**src/rtl/if_fetch_pkg.sv**
```systemverilog
// if_fetch_pkg: shared core constants and the fetch buffer entry type.
package if_fetch_pkg;
    localparam int XLEN = 32;
    localparam logic [XLEN-1:0] RESET_PC_DEF = 32'h0000_0000;
    localparam logic [XLEN-1:0] NOP_INSTR_DEF = 32'h0000_0013;

    typedef struct packed {
        logic [XLEN-1:0] pc;
        logic [XLEN-1:0] instr;
    } fetch_entry_t;

    function automatic logic [XLEN-1:0] word_align(input logic [XLEN-1:0] a);
        return {a[XLEN-1:2], 2'b00};
    endfunction
endpackage

```
**src/rtl/if_fetch_if.sv**
```systemverilog
// if_fetch_if: IRAM read port and decode handshake of the fetch stage.
interface if_fetch_if;
    import if_fetch_pkg::*;
    logic mem_rd;
    logic mem_wr;
    logic [XLEN-1:0] addr;
    logic [XLEN-1:0] rdata;
    logic if_valid;
    logic id_ready;
    logic [XLEN-1:0] if_pc;
    logic [XLEN-1:0] if_instr;

    modport master(output mem_rd, mem_wr, addr, if_valid, if_pc, if_instr, input rdata, id_ready);
    modport slave(input mem_rd, mem_wr, addr, if_valid, if_pc, if_instr, output rdata, id_ready);
endinterface

```
**src/rtl/if_fetch_buf.sv**
```systemverilog
// if_fetch_buf: 2-entry {pc, instr} FIFO; flush beats push, an empty head reads as {0, NOP}.
module if_fetch_buf
    import if_fetch_pkg::*;
#(
    parameter logic [XLEN-1:0] NOP_INSTR = NOP_INSTR_DEF
) (
    input  logic         sclk,
    input  logic         rst,
    input  logic         push,
    input  logic         pop,
    input  logic         flush,
    input  fetch_entry_t din,
    output logic [1:0]   count,
    output fetch_entry_t head
);
    localparam fetch_entry_t EMPTY = '{pc: '0, instr: NOP_INSTR};

    fetch_entry_t mem [2];
    logic wr_ptr;
    logic rd_ptr;

    always_ff @(posedge sclk) begin
        if (rst) begin
            mem <= '{EMPTY, EMPTY};
            wr_ptr <= 1'b0;
            rd_ptr <= 1'b0;
            count <= 2'd0;
        end else if (flush) begin
            wr_ptr <= 1'b0;
            rd_ptr <= 1'b0;
            count <= 2'd0;
        end else begin
            if (push) begin
                mem[wr_ptr] <= din;
                wr_ptr <= !wr_ptr;
            end
            if (pop) rd_ptr <= !rd_ptr;
            count <= count + {1'b0, push} - {1'b0, pop};
        end
    end

    assign head = (count == 2'd0) ? EMPTY : mem[rd_ptr];
endmodule

```
**src/rtl/if_fetch.sv**
```systemverilog
// if_fetch: sequential PC generation and IRAM read issue, with a 2-deep buffer
// absorbing the 1-cycle read latency in front of decode.
module if_fetch
    import if_fetch_pkg::*;
#(
    parameter logic [XLEN-1:0] RESET_PC  = RESET_PC_DEF,
    parameter logic [XLEN-1:0] NOP_INSTR = NOP_INSTR_DEF
) (
    input  logic            sclk,
    input  logic            rst,
    input  logic            fetch_en,
    input  logic            redirect_vld,
    input  logic [XLEN-1:0] redirect_pc,
    if_fetch_if.master      bus
);
    logic [XLEN-1:0] pc_req;
    logic [XLEN-1:0] inflight_pc;
    logic inflight;
    logic stale;
    logic issue;
    logic pop;
    logic push;
    logic [1:0] count;
    logic [2:0] occupancy;
    fetch_entry_t head;
    fetch_entry_t din;

    // The read issued last cycle returns during the redirect cycle itself, so that is the one dropped.
    assign stale = redirect_vld;
    assign pop = bus.if_valid & bus.id_ready;
    assign push = inflight & !stale;
    assign occupancy = {1'b0, count} + {2'b0, push} - {2'b0, pop};
    assign issue = !rst & fetch_en & (redirect_vld | (occupancy < 3'd2));

    assign bus.mem_rd = issue;
    assign bus.mem_wr = 1'b0;
    assign bus.addr = rst ? RESET_PC : redirect_vld ? word_align(redirect_pc) : pc_req;
    assign bus.if_valid = !rst & (count != 2'd0);
    assign bus.if_pc = rst ? '0 : head.pc;
    assign bus.if_instr = rst ? NOP_INSTR : head.instr;
    assign din = '{pc: inflight_pc, instr: bus.rdata};

    always_ff @(posedge sclk) begin
        if (rst) begin
            pc_req <= RESET_PC;
            inflight <= 1'b0;
            inflight_pc <= '0;
        end else begin
            pc_req <= bus.addr + (issue ? 32'd4 : 32'd0);
            inflight <= issue;
            if (issue) inflight_pc <= bus.addr;
        end
    end

    if_fetch_buf #(.NOP_INSTR(NOP_INSTR)) u_buf (
        .sclk(sclk),
        .rst(rst),
        .push(push),
        .pop(pop),
        .flush(redirect_vld),
        .din(din),
        .count(count),
        .head(head)
    );
endmodule

```
**src/flat_wrapper.sv**
```systemverilog
// flat-port wrapper written by rule: the top's interface ports become plain ports
module if_fetch_flat import if_fetch_pkg::*;
#(
    parameter logic [XLEN-1:0] RESET_PC  = RESET_PC_DEF,
    parameter logic [XLEN-1:0] NOP_INSTR = NOP_INSTR_DEF
)
  (sclk, rst, fetch_en, redirect_vld, redirect_pc, bus_mem_rd, bus_mem_wr, bus_addr, bus_if_valid, bus_if_pc, bus_if_instr, bus_rdata, bus_id_ready);
  if_fetch_if bus_i ();
  input  logic sclk;
  input  logic rst;
  input  logic fetch_en;
  input  logic redirect_vld;
  input  logic [XLEN-1:0] redirect_pc;
  output wire logic [$bits(bus_i.mem_rd)-1:0] bus_mem_rd;
  output wire logic [$bits(bus_i.mem_wr)-1:0] bus_mem_wr;
  output wire logic [$bits(bus_i.addr)-1:0] bus_addr;
  output wire logic [$bits(bus_i.if_valid)-1:0] bus_if_valid;
  output wire logic [$bits(bus_i.if_pc)-1:0] bus_if_pc;
  output wire logic [$bits(bus_i.if_instr)-1:0] bus_if_instr;
  input wire logic [$bits(bus_i.rdata)-1:0] bus_rdata;
  input wire logic [$bits(bus_i.id_ready)-1:0] bus_id_ready;
  assign bus_mem_rd = bus_i.mem_rd;
  assign bus_mem_wr = bus_i.mem_wr;
  assign bus_addr = bus_i.addr;
  assign bus_if_valid = bus_i.if_valid;
  assign bus_if_pc = bus_i.if_pc;
  assign bus_if_instr = bus_i.if_instr;
  assign bus_i.rdata = bus_rdata;
  assign bus_i.id_ready = bus_id_ready;
  if_fetch #(.RESET_PC(RESET_PC), .NOP_INSTR(NOP_INSTR)) u_core (.sclk(sclk), .rst(rst), .fetch_en(fetch_en), .redirect_vld(redirect_vld), .redirect_pc(redirect_pc), .bus(bus_i));
endmodule
```
**config.mk**
```make
export PLATFORM = ihp-sg13g2
export DESIGN_NAME = if_fetch_flat
export DESIGN_NICKNAME = d
export VERILOG_FILES = /design/src/rtl/if_fetch_pkg.sv /design/src/rtl/if_fetch_if.sv /design/src/rtl/if_fetch_buf.sv /design/src/rtl/if_fetch.sv /design/src/flat_wrapper.sv
export SDC_FILE = /design/constraint.sdc
export NUM_CORES = 1
export LEC_CHECK = 0
export BUFFER_PORTS_ARGS = -buffer_cell sg13g2_buf_2
export CAP_MARGIN = 20
export CORE_ASPECT_RATIO = 1.4
export CORE_MARGIN = 20
export CORE_UTILIZATION = 55
export DETAILED_ROUTE_END_ITERATION = 8
export PLACE_DENSITY = 0.81
export SLEW_MARGIN = 20
export SYNTH_ARGS = -nofsm -noshare
export SYNTH_HDL_FRONTEND = slang
export SYNTH_SLANG_ARGS = --single-unit
```
**constraint.sdc**
```tcl
create_clock -name sclk -period 1.54 [get_ports sclk]
set_input_delay 0 -clock sclk [delete_from_list [all_inputs] [get_ports sclk]]
set_output_delay 0 -clock sclk [all_outputs]
set_load 0.005 [all_outputs]
```
==> results of run 1 <==
==> area by class of cell <==
cell class                      instances  area, um^2
Clock buffer                           49        1500
Clock inverter                          5        27.2
Sequential cell                       197        9650
Inverter                               10        54.4
Timing Repair Buffer                  394        3940
Multi-Input combinational cell        899        7800
Fill cell                            1413        8190
Tie cell                              198        1440
==> cell usage after synthesis (2+ instances only) <==
master    count
a22oi_1       2
nand3_1      13
or2_1         8
buf_1        85
nand4_1       7
and2_1       12
nor2_1       86
buf_2        10
a21oi_1     241
nand2b_1     30
and3_1        2
buf_8         2
nor3_1        7
mux2_1       12
xor2_1       11
nor3_2        6
nand2_1     346
nor2b_1      71
or4_1         2
xnor2_1      17
a221oi_1      4
nor4_2        2
dfrbpq_1    197
o21ai_1      12
inv_1        10
nand3b_1      4
==> registers in the layout (all words and copies together), names as in the netlist <==
signal	count
u_core.pc_req	32
u_core.u_buf.wr_ptr	1
u_core.u_buf.rd_ptr	1
u_core.u_buf.count	2
u_core.u_buf.mem	128
u_core.inflight_pc	32
u_core.inflight	1
==> routing by layer <==
metal | wire [um] | part of all wire | up-vias | track usage
Metal4 | 1180 | 0.031 | 0 | 0.00114
Metal5 | 0 | 0 | - | 0
Metal1 | - | - | 4982 | -
Metal2 | 20900 | 0.55 | 4120 | 0.268
Metal3 | 16100 | 0.42 | 213 | 0.156
==> placed cells by master (no fill, tap or decap), drive strengths merged, types with 3 or more instances in the layout <==
master	count
a21oi	242
dlygate4sd3	68
xor2	11
nor3	13
and2	12
xnor2	17
o21ai	12
inv	15
nand3	13
a221oi	4
nor2	86
nor4	3
mux2	12
nand3b	4
nor2b	72
or2	8
nand2	346
buf	375
nand4	7
nand2b	30
tiehi	197
dfrbpq	197
==> what timing repair did <==
| item | CTS | global route |
|---|---|---|
| hold buffers | 68 | 0 |
| endpoints found under the hold margin | 108 | 0 |
| resized for setup | 0 | 11 |
| setup endpoints to repair | 0 | 45 |
==> stage by stage <==
step           area (um^2)  std cells  setup WS [ns]  total power, W
2_1_floorplan        19700       1403          0.193         0.00750
5_1_grt              24400       1752        -0.0358          0.0128
6_report             24400       1752         0.0622          0.0124
4_1_cts              24400       1752       0.000310          0.0125
3_5_place_dp         21800       1630         -0.210         0.00773
3_3_place_gp         21700       1628          0.106         0.00771
==> power by group through the flow <==
stage               clock (W)  sequential, W  combinational (W)
finish                0.00464        0.00710           0.000701
global route          0.00489        0.00710           0.000777
CTS                   0.00469        0.00710           0.000677
detailed placement          0        0.00716           0.000572
global placement            0        0.00716           0.000558
floorplan                   0        0.00714           0.000356
==> worst paths after layout <==
path / start / endpoint / slack (ns) / cells past startpoint
max reg2reg: u_core.u_buf.count[1] / u_core.pc_req[8] / 0.06 / 7
min: redirect_pc[11] / u_core.pc_req[11] / 0.03 / 4
min reg2reg: u_core.pc_req[1] / u_core.pc_req[1] / 0.27 / 1
max: u_core.u_buf.count[1] / u_core.pc_req[8] / 0.06 / 7
==> tightest hold or removal path, delay by kind of cell <==
family,cells,cell delay [ns]
compound gates,1,0.16
xor+xnor,1,0.09
buf+inv,1,0.07
simple gates,1,0.04
==> logic make-up after synthesis <==
logic type             Yosys count
AND/OR/NAND/NOR                599
other                            2
AO/OA/AOI/OAI                  260
flip-flops                     197
buffers and inverters          109
multiplexers                    12
XOR/XNOR                        28
==> run summary, run 1 <==
status: finished with violations
violated checks: max-fanout violations
Clock Sinks: 197
Final #Nets: 1,818
Tap Count: 0
Die Span Y: 256 um
Post-Route WL: 38,200 um
first-pass GRT wire length: 60,800 um
post-layout util: 0.749
Syn Area/Cell: 15.2 um^2
GRT Total Usage: 0.104
Layout Skew: 0.00675 ns
unrepaired setup endpoints after global routing: yes
Worst Hold Class: primary input to flop
Sw Ratio: 0.159
Leak: 675 nW
Seq/Total Area, Yosys: 0.527
Die ar.: 49,700 um^2
WP data arrival: 1.74 ns
via count: 9,315
ant diodes: 0
max-fanout violation count: 1
Worst-path clk slew: 0.03 ns
CP Class: flop to flop
combinational family with the most area after synthesis: simple AND/OR/NAND/NOR gates
Max-slew headroom: 0.887
initial core utilization: 0.562
critical path's slowest cell: dlygate4sd3_1
Port Buffers: 164
Setup crit end kind: flop
clk root buf: buf_8
simple-gate share of the synthesized area: 0.261
top post-synthesis cells by area: dfrbpq_1 (53%), nand2_1 (14%), a21oi_1 (12%)
area grow syn2layout: 33.3%
DP Wirelength: 28,400 um
synth unique cells: 34
Setup Viol. Count Final: 0
CTS tree: built
Mapped Cells: 1,207
drt pass-1 iters: 4
post-synthesis mux area share: 0.0119
Routed Antenna Nets: 0
logic gate share of total power: 0.056
slowest stage delay, CP: 0.38 ns
vias per inst: 5.32
Critical Path Start Type: flop
Fmax achieved: 677 MHz
Die Wd: 194 um
setup TNS: 0 ns
gr ovfl total: 0
CP Cell Sequence: inv_1 -> a221oi_1 -> or2_2 -> nor4_2 -> nand2_1 -> xnor2_1 -> dlygate4sd3_1
Crit Path Max Fanout: 6
Pwr Density: 510 nW/um^2
vias in the first global route: 9,509
io pins: 168
min Tclk post-route: 1.48 ns
ys flop type: dfrbpq_1
DRC Markers: 0
FP Rows: 56
H-tree Lvls: 5
Least-Margin Pin Slew: 0.284 ns
fin crit share: 0.960
per-cell routed wire length: 21.8 um
VDD IR-drop max: 15,200 uV
XOR/XNOR share of the synthesized area: 0.0222
Clock Tree Buf Depth: 3
initial antenna violation count: 0
Skew-Pair Late Insertion Delay: 0.37 ns
Sequential Power Share: 0.570
compound-cell area share of the yosys netlist: 0.130
CP bufs+invs: 2
final hold vios: 0
top cell type's share of synthesized area: 0.527
final max-slew violation count: 0
share of cells above drive strength 1: 0.146
YS warnings: 1
largest net degree at the start of global routing: 17
Mapped Area: 18,300 um^2
post-CTS setup buffer count: 0
area of the core: 32,600 um^2
top cell type by total area after synthesis: dfrbpq_1
CP required: 1.80 ns
DR iter-0 viols: 479
clock network fraction of total power: 0.373
total CTS buffers: 49
P_sw: 0.00198 W
Largest delay share family, worst path: simple AND/OR/NAND/NOR gates
RePlAce Congestion: 0.560
Power Internal: 0.0105 W
MaxCap Viol Count: 0
hold_ws: 0.0328 ns
synthesis-stage register bit count: 197
(Power assumes the default switching activity.)
==> run 2, diff against run 1 <==
==> constraint.sdc (replaced) <==
create_clock -name sclk -period 1.4 [get_ports sclk]
set_input_delay 0 -clock sclk [delete_from_list [all_inputs] [get_ports sclk]]
set_output_delay 0 -clock sclk [all_outputs]
set_load 0.005 [all_outputs]
==> run 2 against run 1 <==
  * The flow still finishes with violations (max-fanout violations)
  * Cell count increased by 0.68%
  * Flip-flop and latch count unchanged
  * Clock power increased by 10%
  * Clock skew decreased by 0.00050 ns
  * Fmax increased by 7.1%
  * Die area unchanged
  * Register-to-register slack got worse by 0.04 ns
  * Cell area increased by 0.19%
  * Non-clock buffer count increased by 12
  * Setup slack got worse by 0.042 ns
==> run summary, run 2 (synthesized netlist as in run 1, its figures left out) <==
P_sw: 0.00217 W (+9.8%)
Reg with most FFs: u_core.u_buf.mem
min Tclk post-route: 1.38 ns (-0.0985 ns)
Die Span Y: 256 um (unchanged)
Worst R2R Setup Slack: 0.02 ns (-0.04 ns)
hold path start: redirect_pc[2]
per-cell routed wire length: 21.9 um (+0.38%)
initial antenna violation count: 0 (unchanged)
Critical Path Start Type: flop
final max-slew violation count: 0 (unchanged)
Pwr Density: 559 nW/um^2 (+9.8%)
Power Internal: 0.0115 W (+10%)
Die ar.: 49,700 um^2 (unchanged)
hold_ws: 0.0169 ns (-0.0159 ns)
Sequential Power Share: 0.571 (about the same)
Worst-path clk slew: 0.03 ns (about the same)
total CTS buffers: 49 (unchanged)
Layout Skew: 0.00625 ns (-0.000501 ns)
fin crit share: 0.985 (+0.0256)
first-pass GRT wire length: 61,000 um (+0.32%)
via count: 9,409 (+1.0%)
worst setup path end: u_core.pc_req[31]
Tap Count: 0 (unchanged)
worst reg2reg path startpoint: u_core.pc_req[6]
CTS tree: built
largest net degree at the start of global routing: 17 (unchanged)
number of fill cells: 1,435 (+1.6%)
Skew-Pair Late Insertion Delay: 0.38 ns (about the same)
Clock Sinks: 197 (unchanged)
Crit Path Max Fanout: 2 (-4)
status: finished with violations
Max-slew headroom: 0.868 (-0.0186)
setup TNS: 0 ns (unchanged)
vias per inst: 5.33 (+0.32%)
drt pass-1 iters: 5 (+1)
WP data arrival: 1.64 ns (-0.10 ns)
R2R cell count: 8 (+1)
area grow syn2layout: 33.5%
Setup crit end kind: flop
area of the core: 32,600 um^2 (unchanged)
Clock Tree Buf Depth: 3 (unchanged)
biggest regs: u_core.u_buf.mem x128, u_core.inflight_pc x32, u_core.pc_req x32
GRT Total Usage: 0.103 (-0.000315)
Worst Hold Class: primary input to flop
CP Class: flop to flop
Post-Route WL: 38,600 um (+1.1%)
initial core utilization: 0.562 (unchanged)
clock network fraction of total power: 0.373 (about the same)
CP required: 1.66 ns (-0.14 ns)
clk root buf: buf_8
MaxCap Viol Count: 0 (unchanged)
Die Wd: 194 um (unchanged)
DP Wirelength: 28,500 um (+0.35%)
io pins: 168 (unchanged)
gr ovfl total: 0 (unchanged)
share of cells above drive strength 1: 0.155 (+0.00921)
Routed Antenna Nets: 0 (unchanged)
ant diodes: 0 (unchanged)
Final #Nets: 1,830 (+0.66%)
most common cell after layout, fill and taps aside: nand2_1
RePlAce Congestion: 0.558 (-0.38%)
vias in the first global route: 9,520 (+0.12%)
Sw Ratio: 0.159 (-0.000257)
Leak: 665 nW (-1.4%)
H-tree Lvls: 5 (unchanged)
FP Rows: 56 (unchanged)
DRC Markers: 0 (unchanged)
DR iter-0 viols: 437 (-8.8%)
max-fanout violation count: 1 (unchanged)
R2R Path End: u_core.pc_req[31]
most frequent cells in the layout: nand2_1 (346), a21oi_1 (241), tiehi (197)
VDD IR-drop max: 8530 uV (-44%)
logic gate share of total power: 0.056 (about the same)
unrepaired setup endpoints after global routing: yes
Critical path origin: u_core.pc_req[6]
Fmax achieved: 725 MHz (+7.1%)
max FFs per register: 128 (unchanged)
violated checks: max-fanout violations
Setup Viol. Count Final: 0 (unchanged)
final hold vios: 0 (unchanged)
Port Buffers: 164 (unchanged)
Least-Margin Pin Slew: 0.330 ns (+0.0467 ns)
## run 2: cell types whose count changed in the layout (fill, tap and decap cells not counted), sizes merged
cell | before | now
dlygate4sd2 | 0 | 2
dlygate4sd3 | 68 | 59
buf | 375 | 394
## run 2: power groups by stage
| stage | registers, W | logic [W] | clock network [W] |
|---|---|---|---|
| 2_1_floorplan | 0.00785 | 0.000392 | 0 |
| 3_3_place_gp | 0.00787 | 0.000621 | 0 |
| 3_5_place_dp | 0.00787 | 0.000633 | 0 |
| 4_1_cts | 0.00781 | 0.000742 | 0.00514 |
| 5_1_grt | 0.00781 | 0.000851 | 0.00538 |
| 6_report | 0.00781 | 0.000766 | 0.00511 |
## run 2: worst min path at each step
stage	to	slack (ns)	cells after the start
floorplan	bus_addr[22]	0.03	1
global placement	u_core.u_buf.mem[95]	0.18	3
detailed placement	u_core.u_buf.mem[95]	0.18	3
CTS	u_core.inflight_pc[2]	0.000006	5
global route	u_core.pc_req[25]	0.01	5
finish	u_core.inflight_pc[2]	0.02	5
## run 2: final cells by class
type | count | area, um^2 | share of cell area
flip-flops and latches | 197 | 9660 | 0.395
inverters | 10 | 54.4 | 0.00222
tie cells | 198 | 1440 | 0.0587
repair buffers | 406 | 3990 | 0.163
clock inverters | 5 | 27.2 | 0.00111
multi-input cells | 899 | 7800 | 0.319
clock buffers | 49 | 1500 | 0.0615
## run 2: stage by stage
stage	std cells	worst slack [ns]	utilization	total power (W)	area (um^2)
2_1_floorplan	1403	0.0530	-	0.00825	19700
3_3_place_gp	1642	0.0170	0.669	0.00849	21800
3_5_place_dp	1642	-0.0447	0.669	0.00851	21800
4_1_cts	1758	0.0117	0.747	0.0137	24400
5_1_grt	1764	-0.0565	0.750	0.0140	24500
6_report	1764	0.0207	0.750	0.0137	24500
## run 2: what timing repair did
item / 4_1_cts / 5_1_grt
pin swaps: 1 / 4
endpoints found under the setup margin: 26 / 63
setup buffers: 1 / 6
resized for setup: 5 / 21
endpoints found under the hold margin: 105 / 0
hold buffers: 61 / 0
## run 2: layer usage
metal | up-vias | wire [um] | track usage
Metal4 | 0 | 1140 | 0.000968
Metal3 | 208 | 16000 | 0.152
Metal1 | 5011 | - | -
Metal2 | 4190 | 21400 | 0.272
Metal5 | - | 0 | 0
## run 2: worst max-delay path: stages, from the launching register on
cell      delay [ns]
dfrbpq_1        0.18
nand3b_1        0.11
a221oi_1        0.21
buf_1           0.12
buf_1           0.07
buf_1           0.06
nand3b_1        0.15
nor4_2          0.18
mux2_1          0.18
